==> config.mk <==
export PLATFORM = asap7
export DESIGN_NAME = jtpang_dma
export DESIGN_NICKNAME = d
export VERILOG_FILES = /design/src/rtl/jtpang_dma_pkg.sv /design/src/rtl/jtpang_dma.sv
export SDC_FILE = /design/constraint.sdc
export NUM_CORES = 1
export LEC_CHECK = 0
export ABC_AREA = 1
export BUFFER_PORTS_ARGS = -buffer_cell BUFx2_ASAP7_75t_R
export CORE_MARGIN = 1
export CORE_UTILIZATION = 60
export CORNER = TC
export CTS_CLUSTER_DIAMETER = 20
export DETAILED_ROUTE_END_ITERATION = 8
export GPL_TIMING_DRIVEN = 0
export PLACE_DENSITY = 0.79
export SLEW_MARGIN = 20
export SYNTH_ARGS = -nofsm -noshare
export SYNTH_HDL_FRONTEND = slang
export SYNTH_SLANG_ARGS = --single-unit
==> constraint.sdc <==
# times in ps, capacitances in fF
create_clock -name clk -period 845 [get_ports clk]
set_input_delay 42.25 -clock clk [delete_from_list [all_inputs] [get_ports clk]]
set_output_delay 42.25 -clock clk [all_outputs]
set_load 0.5 [all_outputs]
==> src/rtl/jtpang_dma_pkg.sv <==
// rtl/jtpang_dma_pkg.sv - shared state codes and widths for the object-table DMA
package jtpang_dma_pkg;

   // byte index width; wide enough for LEN+1 with the largest 4096-byte transfer
   localparam int CNTW = 13;

   typedef logic [2:0] dma_state_t;

   localparam dma_state_t IDLE    = 3'd0;
   localparam dma_state_t WAIT_VB = 3'd1;
   localparam dma_state_t REQ     = 3'd2;
   localparam dma_state_t ACK     = 3'd3;
   localparam dma_state_t COPY    = 3'd4;
   localparam dma_state_t REL     = 3'd5;

endpackage

==> src/rtl/jtpang_dma.sv <==
// rtl/jtpang_dma.sv - object-table DMA sequencer for the Pang main board
module jtpang_dma
   import jtpang_dma_pkg::*;
#(
   parameter int          LEN      = 512,
   parameter logic [11:0] SRC_BASE = 12'h000,
   parameter int          OAW      = 9,
   parameter bit          VB_ONLY  = 1'b1,
   parameter int          TW       = 10
)(
   input  logic           clk,
   input  logic           rst,
   input  logic           cen,
   input  logic           dma_go,
   input  logic           LVBL,
   input  logic           busak_n,
   output logic           busrq_n,
   output logic [11:0]    src_addr,
   input  logic [7:0]     src_dout,
   output logic [OAW-1:0] obj_addr,
   output logic [7:0]     obj_din,
   output logic           obj_we,
   output logic           busy,
   output logic           done,
   output logic           err
);

   // index of the final COPY tick (the one that writes byte LEN-1)
   localparam logic [CNTW-1:0] LAST_IDX = CNTW'(LEN);
   // the source address stops advancing once it points at byte LEN-1
   localparam logic [CNTW-1:0] LAST_SRC = CNTW'(LEN - 1);

   dma_state_t      state;
   logic            go_q;
   logic            go_rise;
   logic            pending;
   logic [CNTW-1:0] idx;
   logic [TW-1:0]   tcnt;
   logic [TW-1:0]   tcnt_nxt;

   assign go_rise  = dma_go & ~go_q;
   assign tcnt_nxt = tcnt + TW'(1);

   // strobe history runs on every clk so a strobe between cen ticks is not lost
   always_ff @(posedge clk) begin
      if (rst) go_q <= 1'b0;
      else     go_q <= dma_go;
   end

   // transfer sequencer: start request, bus handshake, pipelined copy, release
   always_ff @(posedge clk) begin
      if (rst) begin
         state    <= IDLE;
         busrq_n  <= 1'b1;
         src_addr <= SRC_BASE;
         obj_addr <= '0;
         obj_din  <= '0;
         obj_we   <= 1'b0;
         busy     <= 1'b0;
         done     <= 1'b0;
         err      <= 1'b0;
         pending  <= 1'b0;
         tcnt     <= '0;
         idx      <= '0;
      end else begin
         obj_we <= 1'b0;
         if (go_rise) pending <= 1'b1;
         if (cen) begin
            done <= 1'b0;
            case (state)
               IDLE: begin
                  if (pending) begin
                     // a strobe landing on the accept edge stays queued
                     pending <= go_rise;
                     err     <= 1'b0;
                     busy    <= 1'b1;
                     state   <= WAIT_VB;
                  end
               end
               WAIT_VB: begin
                  if (!VB_ONLY || !LVBL) begin
                     busrq_n <= 1'b0;
                     state   <= REQ;
                  end
               end
               REQ: begin
                  busrq_n <= 1'b0;
                  tcnt    <= '0;
                  state   <= ACK;
               end
               ACK: begin
                  if (!busak_n) begin
                     src_addr <= SRC_BASE;
                     idx      <= '0;
                     state    <= COPY;
                  end else begin
                     tcnt <= tcnt_nxt;
                     if (&tcnt_nxt) begin
                        err     <= 1'b1;
                        busrq_n <= 1'b1;
                        busy    <= 1'b0;
                        state   <= IDLE;
                     end
                  end
               end
               COPY: begin
                  if (busak_n) begin
                     // CPU took the bus back: stop writing and hand it over at once
                     err     <= 1'b1;
                     busrq_n <= 1'b1;
                     busy    <= 1'b0;
                     state   <= IDLE;
                  end else begin
                     idx <= idx + CNTW'(1);
                     if (idx < LAST_SRC) src_addr <= src_addr + 12'd1;
                     // read data trails the address by one tick, so tick k stores byte k-1
                     if (idx != '0) begin
                        obj_we   <= 1'b1;
                        obj_addr <= OAW'(idx - CNTW'(1));
                        obj_din  <= src_dout;
                     end
                     if (idx == LAST_IDX) state <= REL;
                  end
               end
               REL: begin
                  busrq_n <= 1'b1;
                  done    <= 1'b1;
                  busy    <= 1'b0;
                  state   <= IDLE;
               end
               default: state <= IDLE;
            endcase
         end
      end
   end

endmodule

==> asap7_excerpts/config.mk <==
# Excerpt of asap7/config.mk
# The design's config.mk overrides what is set with ?=.
export DONT_USE_CELLS          = *x1p*_ASAP7* *xp*_ASAP7*
export DONT_USE_CELLS          += SDF* ICG*
export MIN_ROUTING_LAYER       ?= M2
export MIN_CLK_ROUTING_LAYER   ?= M4
export MAX_ROUTING_LAYER       ?= M7
==> asap7_excerpts/tech.lef <==
# Excerpt of asap7/lef/asap7_tech_1x_201209.lef
LAYER M1
  TYPE ROUTING ;
  DIRECTION VERTICAL ;
  PITCH 0.036 ;
  WIDTH 0.018 ;
END M1
LAYER M2
  TYPE ROUTING ;
  DIRECTION HORIZONTAL ;
  WIDTH 0.018 ;
  PITCH 0.045 0.036 ;
END M2
LAYER M3
  TYPE ROUTING ;
  DIRECTION VERTICAL ;
  PITCH 0.036 ;
  WIDTH 0.018 ;
END M3
LAYER M4
  TYPE ROUTING ;
  DIRECTION HORIZONTAL ;
  PITCH 0.048 ;
  WIDTH 0.024 ;
END M4
LAYER M5
  TYPE ROUTING ;
  DIRECTION VERTICAL ;
  PITCH 0.048 ;
  WIDTH 0.024 ;
END M5
LAYER M6
  TYPE ROUTING ;
  DIRECTION HORIZONTAL ;
  PITCH 0.064 ;
  WIDTH 0.032 ;
END M6
LAYER M7
  TYPE ROUTING ;
  DIRECTION VERTICAL ;
  PITCH 0.064 ;
  WIDTH 0.032 ;
  TYPE ROUTING ;
  DIRECTION VERTICAL ;
END M7
# Excerpt of asap7/lef/asap7sc7p5t_28_R_1x_220121a.lef
SITE asap7sc7p5t
  CLASS CORE ;
  SIZE 0.054 BY 0.270 ;
END asap7sc7p5t
==> asap7_excerpts/setRC.tcl <==
# Excerpt of asap7/setRC.tcl
# Resistance in kohm and capacitance in fF, per um of wire. Final timing uses extracted values instead.
set_layer_rc -layer M2 -resistance 4.62311E-02 -capacitance 1.84542E-01
set_layer_rc -layer M3 -resistance 3.63251E-02 -capacitance 1.53955E-01
set_layer_rc -layer M4 -resistance 2.03083E-02 -capacitance 1.89434E-01
set_layer_rc -layer M5 -resistance 1.93005E-02 -capacitance 1.71593E-01
set_layer_rc -layer M6 -resistance 1.18619E-02 -capacitance 1.76146E-01
set_layer_rc -layer M7 -resistance 1.25311E-02 -capacitance 1.47030E-01
set_wire_rc -signal -resistance 3.23151E-02 -capacitance 1.73323E-01
set_wire_rc -clock -resistance 5.13971E-02 -capacitance 1.44549E-01
==> asap7_excerpts/cells.lib <==
/* Excerpt of the cell library that the flow read, with its values unchanged. It holds, for a
   selection of cell families, the type with the most instances after synthesis of the first run.
   Some cells of the worst setup path after synthesis of the first run are included. Delay tables
   are given for some arcs of that path, cut to the rows and columns near its slews and loads. Of an
   arc's conditions, only those that set its delay on the path are kept. Further tables are
   examples, with their first few index points only. Units and nominal conditions, the same in each
   file, are given once. Everything else is left out. */
/* asap7/lib/NLDM/asap7sc7p5t_AO_RVT_TT_nldm_211120.lib.gz */
library (asap7sc7p5t_AO_RVT_TT_nldm_211120) {
  delay_model : table_lookup;
  capacitive_load_unit (1,ff);
  leakage_power_unit : "1pW";
  time_unit : "1ps";
  voltage_unit : "1V";
  nom_temperature : 25;
  nom_voltage : 0.7;
  operating_conditions (PVT_0P7V_25C) {
    process : 1;
    temperature : 25;
    voltage : 0.7;
  }
  lu_table_template (delay_template_7x7_x1) {
    variable_1 : input_net_transition;
    variable_2 : total_output_net_capacitance;
  }
  power_lut_template (power_template_7x7_x1) {
    variable_1 : input_transition_time;
    variable_2 : total_output_net_capacitance;
  }
  cell (AO21x1_ASAP7_75t_R) {
    area : 0.08748;
    pin (Y) {
      direction : output;
      function : "(A1 * A2) + (B)";
      timing () {
        related_pin : "B";
        timing_sense : positive_unate;
        timing_type : combinational;
        when : "(!A1 * A2)";
        cell_fall (delay_template_7x7_x1) {
          index_1 ("10, 20");
          index_2 ("0.72, 1.44");
          values ( \
            "22.0584, 25.1099", \
            "24.6174, 27.6486" \
          );
        }
      }
    }
    pin (A1) {
      direction : input;
      capacitance : 0.556025;
    }
    pin (A2) {
      direction : input;
      capacitance : 0.57002;
    }
    pin (B) {
      direction : input;
      capacitance : 0.570737;
    }
  }
  cell (AOI21x1_ASAP7_75t_R) {
    area : 0.11664;
    leakage_power () {
      value : 126.959;
    }
    pin (Y) {
      direction : output;
      function : "(!A1 * !B) + (!A2 * !B)";
      internal_power () {
        related_pin : "B";
        when : "(!A1 * !A2)";
        rise_power (power_template_7x7_x1) {
          index_1 ("5, 10");
          index_2 ("0.36, 0.72");
          values ( \
            "0.253657, 0.257604", \
            "0.247912, 0.252821" \
          );
        }
      }
    }
    pin (A1) {
      direction : input;
      capacitance : 1.11252;
    }
    pin (A2) {
      direction : input;
      capacitance : 0.963289;
    }
    pin (B) {
      direction : input;
      capacitance : 1.13437;
    }
  }
}
/* asap7/lib/NLDM/asap7sc7p5t_INVBUF_RVT_TT_nldm_220122.lib.gz */
library (asap7sc7p5t_INVBUF_RVT_TT_nldm_211120) {
  lu_table_template (delay_template_7x7_x1) {
    variable_1 : input_net_transition;
    variable_2 : total_output_net_capacitance;
  }
  cell (BUFx6f_ASAP7_75t_R) {
    area : 0.1458;
    pin (Y) {
      direction : output;
      function : "A";
      timing () {
        related_pin : "A";
        timing_sense : positive_unate;
        timing_type : combinational;
        cell_fall (delay_template_7x7_x1) {
          index_1 ("5, 10, 20");
          index_2 ("2.88, 5.76, 11.52");
          values ( \
            "15.8558, 18.1043, 21.8641", \
            "17.6858, 19.9362, 23.7036", \
            "21.2604, 23.4789, 27.2467" \
          );
        }
      }
    }
    pin (A) {
      direction : input;
      capacitance : 1.20287;
    }
  }
  cell (INVx1_ASAP7_75t_R) {
    area : 0.04374;
    leakage_power () {
      value : 51.1588;
    }
    pin (Y) {
      direction : output;
      function : "!A";
    }
    pin (A) {
      direction : input;
      capacitance : 0.619928;
    }
  }
  cell (INVx6_ASAP7_75t_R) {
    area : 0.11664;
    pin (Y) {
      direction : output;
      function : "!A";
      timing () {
        related_pin : "A";
        timing_sense : negative_unate;
        timing_type : combinational;
        cell_fall (delay_template_7x7_x1) {
          index_1 ("40, 80");
          index_2 ("5.76, 11.52");
          values ( \
            "14.5077, 20.0682", \
            "19.0219, 26.751" \
          );
        }
      }
    }
    pin (A) {
      direction : input;
      capacitance : 3.48244;
    }
  }
}
/* asap7/lib/NLDM/asap7sc7p5t_OA_RVT_TT_nldm_211120.lib.gz */
library (asap7sc7p5t_OA_RVT_TT_nldm_211120) {
  cell (OAI21x1_ASAP7_75t_R) {
    area : 0.11664;
    leakage_power () {
      value : 140.085;
    }
    pin (Y) {
      direction : output;
      function : "(!A1 * !A2) + (!B)";
    }
    pin (A1) {
      direction : input;
      capacitance : 1.1124;
    }
    pin (A2) {
      direction : input;
      capacitance : 0.952497;
    }
    pin (B) {
      direction : input;
      capacitance : 1.25069;
    }
  }
}
/* asap7/lib/NLDM/asap7sc7p5t_SEQ_RVT_TT_nldm_220123.lib */
library (asap7sc7p5t_SEQ_RVT_TT_nldm_220123) {
  lu_table_template (delay_template_7x7) {
    variable_1 : input_net_transition;
    variable_2 : total_output_net_capacitance;
  }
  power_lut_template (passive_power_template_7x1) {
    variable_1 : input_transition_time;
  }
  cell (DFFHQNx1_ASAP7_75t_R) {
    area : 0.2916;
    leakage_power () {
      value : 229.737;
    }
    pin (QN) {
      direction : output;
      function : "IQN";
      timing () {
        related_pin : "CLK";
        timing_sense : non_unate;
        timing_type : rising_edge;
        cell_fall (delay_template_7x7) {
          index_1 ("5, 10");
          index_2 ("2.88, 5.76");
          values ( \
            "58.9449, 71.3712", \
            "60.6831, 73.1098" \
          );
        }
      }
    }
    pin (CLK) {
      direction : input;
      capacitance : 0.474736;
      internal_power () {
        when : "(!D * !QN)";
        fall_power (passive_power_template_7x1) {
          index_1 ("5, 10, 20");
          values ( \
            "0.573837, 0.570405, 0.564506" \
          );
        }
      }
    }
    pin (D) {
      direction : input;
      capacitance : 0.558822;
    }
    ff (IQN,IQNN) {
      clocked_on : "CLK";
      next_state : "!D";
    }
  }
}
/* asap7/lib/NLDM/asap7sc7p5t_SIMPLE_RVT_TT_nldm_211120.lib.gz */
library (asap7sc7p5t_SIMPLE_RVT_TT_nldm_211120) {
  lu_table_template (delay_template_7x7_x1) {
    variable_1 : input_net_transition;
    variable_2 : total_output_net_capacitance;
  }
  cell (NAND2x2_ASAP7_75t_R) {
    area : 0.1458;
    pin (Y) {
      direction : output;
      function : "(!A) + (!B)";
      timing () {
        related_pin : "A";
        timing_sense : negative_unate;
        timing_type : combinational;
        cell_rise (delay_template_7x7_x1) {
          index_1 ("20, 40, 80");
          index_2 ("2.88, 5.76, 11.52");
          values ( \
            "18.69, 24.5359, 36.0475", \
            "25.2834, 32.0861, 43.7188", \
            "34.6813, 43.8463, 58.3173" \
          );
        }
      }
    }
    pin (A) {
      direction : input;
      capacitance : 1.92205;
    }
    pin (B) {
      direction : input;
      capacitance : 2.03952;
    }
  }
  cell (NOR2x1_ASAP7_75t_R) {
    area : 0.08748;
    leakage_power () {
      value : 82.0628;
    }
    pin (Y) {
      direction : output;
      function : "(!A * !B)";
    }
    pin (A) {
      direction : input;
      capacitance : 1.00136;
    }
    pin (B) {
      direction : input;
      capacitance : 1.01718;
    }
  }
  cell (NOR2x2_ASAP7_75t_R) {
    area : 0.1458;
    pin (Y) {
      direction : output;
      function : "(!A * !B)";
      timing () {
        related_pin : "B";
        timing_sense : negative_unate;
        timing_type : combinational;
        cell_fall (delay_template_7x7_x1) {
          index_1 ("20, 40, 80");
          index_2 ("2.88, 5.76");
          values ( \
            "14.945, 20.0166", \
            "19.7415, 26.3428", \
            "26.1443, 35.2838" \
          );
        }
      }
    }
    pin (A) {
      direction : input;
      capacitance : 1.93079;
    }
    pin (B) {
      direction : input;
      capacitance : 2.05083;
    }
  }
}
## Yosys cells after proc, flatten, opt, wreduce, memory -nomap -nowiden

Index checks and enable logic that the tools add are counted.

- $add $sub $neg: 4
- Reductions and logical operators: 17
- Muxes and demuxes: 34
- Eq/ne operators: 16
- Bitwise logic cells: 5
- Order comparisons: 1

Operators with widths:

| operator | count |
|---|---|
| 2-to-1 mux 12 bit | 3 |
| 2-to-1 mux 13 bit | 2 |
| case mux 13 bit (2 select lines) | 1 |
| case mux 12 bit (2 select lines) | 1 |
| case mux 10 bit (2 select lines) | 1 |
| 2-to-1 mux 3 bit | 6 |
| AND reduction 6 bit | 3 |
| != test 2 bit, second input constant | 8 |
| 2-to-1 mux 1 bit | 15 |
| case mux 3 bit (5 select lines) | 1 |
| adder 13 x 1 -> 13 bit, second input constant | 1 |
| equality test 13 x 10 -> 1 bit, second input constant | 1 |
| < comparator 13 x 9 -> 1 bit, second input constant | 1 |
| nonzero test 13 bit | 1 |
| adder 12 x 1 -> 12 bit, second input constant | 1 |
| adder 10 x 1 -> 10 bit, second input constant | 1 |
| 2-to-1 mux 10 bit | 1 |
| AND reduction 10 bit | 1 |
| AND reduction 5 bit | 2 |
| subtractor 9 x 1 -> 9 bit, second input constant | 1 |
| AND reduction 4 bit | 2 |
| equality test 3 x 2 -> 1 bit, second input constant | 2 |
| equality test 3 bit, second input constant | 2 |
| != test 3 bit, second input constant | 2 |
| other kinds (13) | 17 |

- Flip-flop bits (word level): 62

## Depth between registers and ports, before layout

Gate-level depths: netlist of the first run.

- Depth after elaboration: 6
- Mapped depth: 11
- Gate-level depth less buffers: 10

## Worst setup path before layout of the first run

OpenSTA, ideal clock, no wires.

- Path type: register to register
- Start: register state[0]
- End: register idx[10]
- Buffers on the path: 1
- Slack: 533.2 ps
- Clock period less this slack: 311.8 ps
- Cell stages (with the launch flop): 10
- Data arrival time: 291.0 ps
- Cell sequence: DFFHQNx1 NAND2x2 NOR2x2 OA21x2 NAND2x2 INVx6 AO21x2 BUFx6f AO21x1 AOI21x1

- Word-level cells in the longest chain between the ends: 3

RTL lines:

| item | line | RTL |
|---|---|---|
| from (decl) | jtpang_dma.sv:33 | `dma_state_t state;` |
| from (signal assigned) | jtpang_dma.sv:53 | `state <= IDLE;` |
| from (signal assigned) | jtpang_dma.sv:77 | `state <= WAIT_VB;` |
| from (signal assigned) | jtpang_dma.sv:83 | `state <= REQ;` |
| equality test 3 x 2 -> 1 bit / equality test 3 bit (equally long branches) | jtpang_dma.sv:70 | `case (state)` |
| != test 2 bit (no source line) / nonzero test 2 bit (equally long branches) | n/a |  |
| AND reduction 4 bit (no source line) | n/a |  |
| to (signal assigned) | jtpang_dma.sv:114 | `idx <= idx + CNTW'(1);` |
| to (decl) | jtpang_dma.sv:37 | `logic [CNTW-1:0] idx;` |

Several ways; a longest one is shown, not always the timed one.
A chain may end at the register's enable or synchronous reset.

## Worst setup path after layout of the first run

- Start: register state[0]
- End: register src_addr[5]

- Word-level cells in the longest chain between the ends: 3

RTL lines:

| item | line | RTL |
|---|---|---|
| equality test 3 bit / equality test 3 x 2 -> 1 bit (equally long branches) | jtpang_dma.sv:70 |  |
| != test 2 bit (no source line) / nonzero test 2 bit (equally long branches) | n/a |  |
| AND reduction 5 bit (no source line) | n/a |  |
| to (signal assigned) | jtpang_dma.sv:115 | `if (idx < LAST_SRC) src_addr <= src_addr + 12'd1;` |
| to (decl) | jtpang_dma.sv:18 | `output logic [11:0] src_addr,` |

Several ways; a longest one is shown, not always the timed one.

## Use of the excerpt's cells after synthesis of the first run

Instances and area:

| cell type | count | area (sq um) |
|---|---|---|
| INVx1 | 80 | 3.499 |
| DFFHQNx1 | 62 | 18.079 |
| AOI21x1 | 38 | 4.432 |
| NOR2x1 | 33 | 2.887 |
| OAI21x1 | 32 | 3.732 |
| AO21x1 | 18 | 1.575 |
| BUFx6f | 5 | 0.729 |
| NOR2x2 | 5 | 0.729 |
| NAND2x2 | 4 | 0.583 |
| INVx6 | 1 | 0.117 |
| other types (21) | 142 | 15.265 |
| all cells | 420 | 51.628 |

## Slew, load and delay along the worst setup path after synthesis of the first run

OpenSTA, ideal clock, no wires.

- Path type: register to register
- Launch clock arrival: 0.0 ps

Arcs:

| cell type | pins | edges | slew at the input (ps) | fanout | load (fF) | cell delay (ps) | arrival at the output (ps) |
|---|---|---|---|---|---|---|---|
| DFFHQNx1 | CLK to QN | rise to fall | 0.0 | 5 | 5.26 | 67.5 | 67.5 |
| NAND2x2 | A to Y | fall to rise | 50.0 | 3 | 3.62 | 29.5 | 97.0 |
| NOR2x2 | B to Y | rise to fall | 31.8 | 7 | 4.45 | 21.0 | 118.0 |
| OA21x2 | A2 to Y | fall to fall | 28.6 | 3 | 3.61 | 35.8 | 153.8 |
| NAND2x2 | B to Y | fall to rise | 18.8 | 8 | 9.36 | 29.6 | 183.4 |
| INVx6 | A to Y | rise to fall | 48.1 | 9 | 6.78 | 16.5 | 199.9 |
| AO21x2 | A1 to Y | fall to fall | 18.4 | 2 | 2.39 | 30.8 | 230.7 |
| BUFx6f | A to Y | fall to fall | 14.9 | 10 | 8.43 | 23.4 | 254.1 |
| AO21x1 | B to Y | fall to fall | 14.3 | 1 | 1.13 | 24.9 | 279.0 |
| AOI21x1 | B to Y | fall to rise | 13.2 | 1 | 0.56 | 12.1 | 291.0 |

- Data arrival time: 291.0 ps
- Required time: 824.2 ps
- Slack: 533.2 ps

==> results.json, run 1 <==
{
  "hold_path_class": "input pin to flop",
  "pin_count": 48,
  "postSynthCellCount": 420,
  "synth.net_count": 434,
  "cts_tree": "built",
  "fp.dieW_um": 11.3,
  "stdcell_area_um2": 58.9,
  "nNetsFinal": 500,
  "drt_iter0_drc": 46,
  "startpoint": "state[0]",
  "hold_viol": 0,
  "worst_setup_path_end_kind": "flop",
  "crit_fanout": 10,
  "crit_chain": "NAND2x2 > NOR2x2 > OA21x2 > NAND2x2 > INVx6 > AO21x2 > BUFx6f > AO21x1 > NOR2x2",
  "cts-resized-gates": 0,
  "track_usage_pct": 8.42,
  "worstSetupStartpointType": "flop",
  "final-max-slew-violation-count": 0,
  "peakVddDrop_uv": 781,
  "cp.arrival_ps": 390,
  "post-route-period-util_pct": 40.0,
  "clockBufferDepth": 2,
  "drc": 0,
  "fp.dieH_um": 11.3,
  "firstDrtPassIters": 2,
  "critPathBufInv": 2,
  "syn_area_per_cell_um2": 0.123,
  "layout_commonest_cell": "INVx1",
  "fin_crit_ps": 338,
  "p_sw_uw": 50.0,
  "synth_seq_cells": 62,
  "grt_pass1_wl_um": 1380,
  "slowest_delay_ps": 80,
  "root_buffer": "BUFx2",
  "clkSlewWorstSetupHoldPaths_ps": 35,
  "grt_max_degree": 13,
  "hpwl_um": 637,
  "slew_headroom_pct": 78.9,
  "setup_viol": 0,
  "rsz0062_at_grt": "no",
  "rows": 34,
  "dieArea_um2": 127,
  "outcome": "complete, no violations",
  "synth_cell_types": 31,
  "switching_share_pct": 30.9,
  "drive_above_1_share_pct": 29.1,
  "ys_warn_count": 1,
  "yosysSeqAreaShare_pct": 35.0,
  "setup_tns_ps": 0,
  "ys.flop_type": "DFFHQNx1",
  "core_area_um2": 84.8,
  "seqPwrFrac_pct": 55.3,
  "mostFrequentLayoutCells": "INVx1 (80), BUFx2 (68), DFFHQNx1 (62), AOI21x1 (38), NOR2x1 (33)",
  "h-tree-depth": 3,
  "hold_path.startpoint": "cen",
  "synth_area_um2": 51.6,
  "internal_power_uw": 112,
  "dpl_cell_area_um2": 57.0,
  "combPwrFrac_pct": 13.5,
  "ant_nets": 0,
  "timing.rr.start": "state[0]",
  "tightest_slew_ps": 67.5,
  "power_uw": 162,
  "fin_worst_skew_ps": 6.46,
  "grt_pass1_vias": 3321,
  "async_reset_ff_share_pct": 0,
  "portBuffers": 46,
  "clock_latency_ps": 65,
  "n_antenna_cell": 0,
  "p_leak_uw": 0.0536,
  "powerDensity_nw_per_um2": 2750,
  "fmax_mhz": 2960,
  "critPathRequiredTime_ps": 897,
  "critPathKind": "flop to flop",
  "pwr-share-clk_pct": 31.2,
  "cts_buffers": 9,
  "vias": 3435,
  "start_util_pct": 60.9,
  "drt_wl_total_um": 818,
  "slowest_stage": "DFFHQNx1",
  "viasPerCell": 6.14,
  "gp_congestion": 0.532,
  "postCtsSetupBuffers": 0,
  "clock-sinks": 62,
  "overflow": 0,
  "maxCapViolCount": 0,
  "critical-path-top-delay-family": "compound AO/OA/AOI/OAI gates",
  "wire_per_inst_um": 1.46,
  "syn2layout_area_growth_pct": 14.0
}
Yosys cell counts (2+ instances only):
master | instances | area share [%]
INVx1 | 80 | 6.8
DFFHQNx1 | 62 | 35
AOI21x1 | 38 | 8.6
NOR2x1 | 33 | 5.6
NAND2x1 | 32 | 5.4
OAI21x1 | 32 | 7.2
AND2x2 | 18 | 3.0
AO21x1 | 18 | 3.0
AND3x1 | 17 | 2.9
OA21x2 | 13 | 2.6
OR3x1 | 9 | 1.5
AOI211x1 | 8 | 2.7
NAND3x1 | 8 | 2.5
NOR3x1 | 6 | 1.9
XOR2x2 | 6 | 1.9
BUFx6f | 5 | 1.4
INVx2 | 5 | 0.56
NOR2x2 | 5 | 1.4
BUFx2 | 4 | 0.56
NAND2x2 | 4 | 1.1
BUFx3 | 3 | 0.51
OA211x2 | 3 | 0.68
AND4x1 | 2 | 0.40
AO32x1 | 2 | 0.45
power groups by stage:
stage / Clock (uW) / Sequential (uW) / Combinational, uW
6_report: 50.5 / 89.5 / 21.9
3_3_place_gp: 0 / 93.4 / 21.2
4_1_cts: 51.2 / 89.5 / 22.1
3_5_place_dp: 0 / 93.5 / 21.3
2_1_floorplan: 0 / 93.3 / 17.8
5_1_grt: 53.9 / 89.5 / 23.1
per-stage QoR:
stage	utilization [%]	std cells	setup WS [ps]	hold WS [ps]
after global routing	69.5	559	495	3.16
final	69.5	559	507	7.54
after floorplan	-	420	533	49.7
after detailed placement	67.2	534	508	53.1
after CTS	69.5	559	507	5.19
after global placement	67.2	534	511	52.6
logic make-up (layout without fill, tap and decap cells):
family / count (synthesis) / count (layout) / synth area share (%)
and+or+nand+nor: 138 / 138 / 27.3
buffers and inverters: 98 / 169 / 10.1
AOI/OAI and AO/OA: 115 / 115 / 25.5
xor gates and xnor gates: 7 / 7 / 2.17
DFF: 62 / 62 / 35.0
routing by layer:
metal | routed length (um) | vias up | GRT usage [%]
M4 | 57 | 30 | 2.52
M2 | 333 | 1804 | 17.9
M3 | 396 | 127 | 17.2
M1 | - | 1474 | -
M7 | 0 | - | 0
M6 | 0 | 0 | 0
M5 | 31 | 0 | 3.49
worst min-delay path, stage by stage:
cell and delay (ps):
BUFx6f 16, NAND2x1 9, AO32x1 23
timing repair:
action	CTS	global route
setup endpoints to repair	0	0
hold endpoints to repair	9	0
hold buffers	9	0
cell type report:
cell class | instances | area, um2
Buffer | 12 | 1.28
Inverter | 86 | 3.91
Sequential cell | 62 | 18.1
Clock inverter | 7 | 0.598
Timing Repair Buffer | 55 | 4.01
Clock buffer | 9 | 0.656
Multi-Input combinational cell | 260 | 28.4
Fill cell | 448 | 25.9
Tap cell | 68 | 1.98
flip-flops by register name, indices dropped and copies added (netlist names):
register / count
obj_din: 8
err: 1
pending: 1
go_q: 1
state: 3
obj_we: 1
obj_addr: 9
idx: 13
busrq_n: 1
busy: 1
src_addr: 12
done: 1
tcnt: 10
worst paths after layout:
path	endpoint	slack, ps	cells after the start
hold reg to reg	obj_din[6]	51	1
hold / removal	pending	8	3
setup / recovery	src_addr[5]	507	9
setup reg to reg	src_addr[5]	507	9
No activity file was read; power rests on OpenSTA's default activity.
==> run 2: changes to the inputs <==
--- a/config.mk
+++ b/config.mk
@@ -8,12 +8,12 @@
 export ABC_AREA = 1
 export BUFFER_PORTS_ARGS = -buffer_cell BUFx2_ASAP7_75t_R
 export CORE_MARGIN = 1
-export CORE_UTILIZATION = 60
+export CORE_UTILIZATION = 53
 export CORNER = TC
 export CTS_CLUSTER_DIAMETER = 20
 export DETAILED_ROUTE_END_ITERATION = 8
 export GPL_TIMING_DRIVEN = 0
-export PLACE_DENSITY = 0.79
+export PLACE_DENSITY = 0.74
 export SLEW_MARGIN = 20
 export SYNTH_ARGS = -nofsm -noshare
 export SYNTH_HDL_FRONTEND = slang
==> constraint.sdc (replaced) <==
# times in ps, capacitances in fF
create_clock -name clk -period 280 [get_ports clk]
set_input_delay 14 -clock clk [delete_from_list [all_inputs] [get_ports clk]]
set_output_delay 14 -clock clk [all_outputs]
set_load 0.5 [all_outputs]
==> run 2 against run 1 <==
Net effect:
- flip-flop and latch count is the same
- highest routed layer unchanged
- the run now ends with negative setup slack unresolved
- core utilization grew 5.0 points
- hold slack lost 2.7 ps
- combinational power grew to 4.2 times the previous value
- largest cell class unchanged
- global-route usage grew 1.0 points
- via count grew 15%
==> results.json, run 2 (synthesized netlist as in run 1, its figures left out) <==
{
  "core_area_um2": 95.5,
  "switching_share_pct": 27.2,
  "wire_per_inst_um": 1.55,
  "cts_tree": "built",
  "slowest_stage": "DFFHQNx2",
  "viasPerCell": 5.97,
  "hpwl_um": 663,
  "p_sw_uw": 145,
  "n_antenna_cell": 0,
  "drt_wl_total_um": 1030,
  "p_leak_uw": 0.0794,
  "worst_setup_path_end_kind": "flop",
  "clock_latency_ps": 63,
  "endpoint": "src_addr[8]",
  "violations": "negative setup slack",
  "grt_pass1_wl_um": 1730,
  "overflow": 0,
  "fmax_mhz": 3400,
  "ant_nets": 0,
  "mostFrequentLayoutCells": "BUFx2 (91), INVx1 (70), BUFx3 (66), DFFHQNx1 (58), AOI21x1 (38)",
  "critPathRequiredTime_ps": 331,
  "drive_above_1_share_pct": 46.2,
  "setup_ws_ps": -14.0,
  "peakVddDrop_uv": 3110,
  "clkSlewWorstSetupHoldPaths_ps": 33,
  "reg_top3": "idx (13), src_addr (12), tcnt (10)",
  "crit_cells": 9,
  "hold_path.startpoint": "src_dout[1]",
  "track_usage_pct": 9.45,
  "crit_chain": "NAND2x2 > NOR2x2 > OA21x2 > NAND2x2 > AOI21x1 > BUFx3 > NAND2x2 > AND2x2 > AND2x2",
  "final-max-slew-violation-count": 0,
  "tightest_slew_ps": 71.8,
  "rsz0062_at_grt": "yes",
  "fin_crit_ps": 294,
  "firstDrtPassIters": 4,
  "critPathKind": "flop to flop",
  "cp.arrival_ps": 345,
  "critical-path-top-delay-family": "simple AND/OR/NAND/NOR gates",
  "clockBufferDepth": 2,
  "rows": 36,
  "critPathBufInv": 1,
  "hold_path_class": "input pin to flop",
  "combPwrFrac_pct": 17.1,
  "largest_register": "idx",
  "layout_commonest_cell": "BUFx2",
  "r2r_setup_slack_ps": -14,
  "wl_m3_um": 527,
  "utilization_pct": 74.5,
  "wl_m4_um": 77,
  "fp.dieH_um": 11.9,
  "start_util_pct": 54.0,
  "timing.rr.start": "state[0]",
  "hold_viol": 0,
  "worstSetupStartpointType": "flop",
  "h-tree-depth": 3,
  "wl_m2_um": 399,
  "maxCapViolCount": 0,
  "startpoint": "state[0]",
  "slowest_delay_ps": 77,
  "setup_viol": 41,
  "ff2ff_path_depth": 9,
  "drt_iter0_drc": 48,
  "n_fill_cell": 440,
  "grt_pass1_vias": 3954,
  "portBuffers": 46,
  "fp.dieW_um": 11.9,
  "crit_fanout": 4,
  "power_uw": 533,
  "grt_max_degree": 11,
  "syn2layout_area_growth_pct": 37.8,
  "nNetsFinal": 602,
  "vias": 3967,
  "clock-sinks": 62,
  "pin_count": 48,
  "powerDensity_nw_per_um2": 7500,
  "slew_headroom_pct": 77.6,
  "dieArea_um2": 141,
  "post-route-period-util_pct": 105,
  "drc": 0,
  "root_buffer": "BUFx2",
  "rr_endpoint": "src_addr[8]",
  "outcome": "finished with violations",
  "fin_worst_skew_ps": 5.81,
  "cts_buffers": 9,
  "pwr-share-clk_pct": 32.3,
  "seqPwrFrac_pct": 50.6,
  "gp_congestion": 0.511,
  "largest_register_ffs": 13,
  "internal_power_uw": 388,
  "crit_top_cell": "NAND2x2"
}
run 2: cell types whose count changed in the layout (fill, tap and decap cells not counted), moves of 4 or more:
cell / before / now
BUFx3: 3 / 66
BUFx2: 68 / 91
BUFx6f: 5 / 17
INVx1: 80 / 70
NAND2x1: 32 / 23
NAND2x2: 4 / 13
BUFx12f: 0 / 6
INVx2: 5 / 11
DFFHQNx1: 62 / 58
DFFHQNx2: 0 / 4
run 2: metal layers:
metal	share of wire, %	track usage, %	up-vias
M1	-	-	1676
M2	39	20.6	2070
M3	51	19.5	187
M4	7.5	2.50	34
M5	2.6	3.46	0
M6	0	0	0
M7	0	0	-
run 2: worst reg2reg max path: stages, from the launching register on:
cell and delay [ps]:
DFFHQNx2 77, NAND2x2 24, NOR2x2 17, OA21x2 31, NAND2x2 25, AOI21x1 29, BUFx3 30, NAND2x2 11
AND2x2 21, AND2x2 18
run 2: timing repair:
item | CTS | global route
pin swaps | 26 | 33
hold buffers | 29 | 1
setup buffers | 56 | 22
setup endpoints to repair | 53 | 56
hold endpoints to repair | 25 | 1
gates cloned | 3 | 0
gates resized for setup | 32 | 25
run 2: per-stage QoR:
step / hold WS [ps] / instances / TNS (ps) / worst slack (ps) / area (um2)
final: 4.82 / 665 / -308 / -14.0 / 71.2
after global routing: 0.0961 / 665 / -760 / -24.3 / 71.2
after CTS: 1.21 / 642 / -198 / -17.0 / 67.9
after detailed placement: 40.5 / 538 / -1864 / -55.4 / 57.2
after global placement: 40.1 / 538 / -1749 / -53.3 / 57.2
after floorplan: 21.5 / 420 / -794 / -28.3 / 51.7
run 2: cell type report:
type | count | area, um2 | share of cell area (%)
flip-flops and latches | 62 | 18.1 | 25.5
repair buffers | 157 | 13.9 | 19.5
clock inverters | 2 | 0.146 | 0.205
multi-input cells | 260 | 29.7 | 41.7
well taps | 72 | 2.10 | 2.95
inverters | 86 | 4.13 | 5.80
plain buffers | 12 | 1.81 | 2.54
clock buffers | 14 | 1.33 | 1.86
run 2: power groups by stage:
stage	sequential, uW	combinational (uW)	clock [uW]
6_report	270	91.4	172
5_1_grt	270	95.6	184
4_1_cts	270	86.1	174
3_5_place_dp	282	64.8	0
3_3_place_gp	282	64.4	0
2_1_floorplan	282	53.7	0
run 2: how the worst min path moves through the flow:
stage / slack [ps] / cells past startpoint / end
3_3_place_gp: 40 / 3 / obj_din[5]
4_1_cts: 1 / 5 / obj_din[1]
2_1_floorplan: 21 / 2 / obj_din[0]
3_5_place_dp: 40 / 3 / obj_din[2]
5_1_grt: 0.1 / 5 / obj_din[1]
6_report: 5 / 5 / obj_din[1]
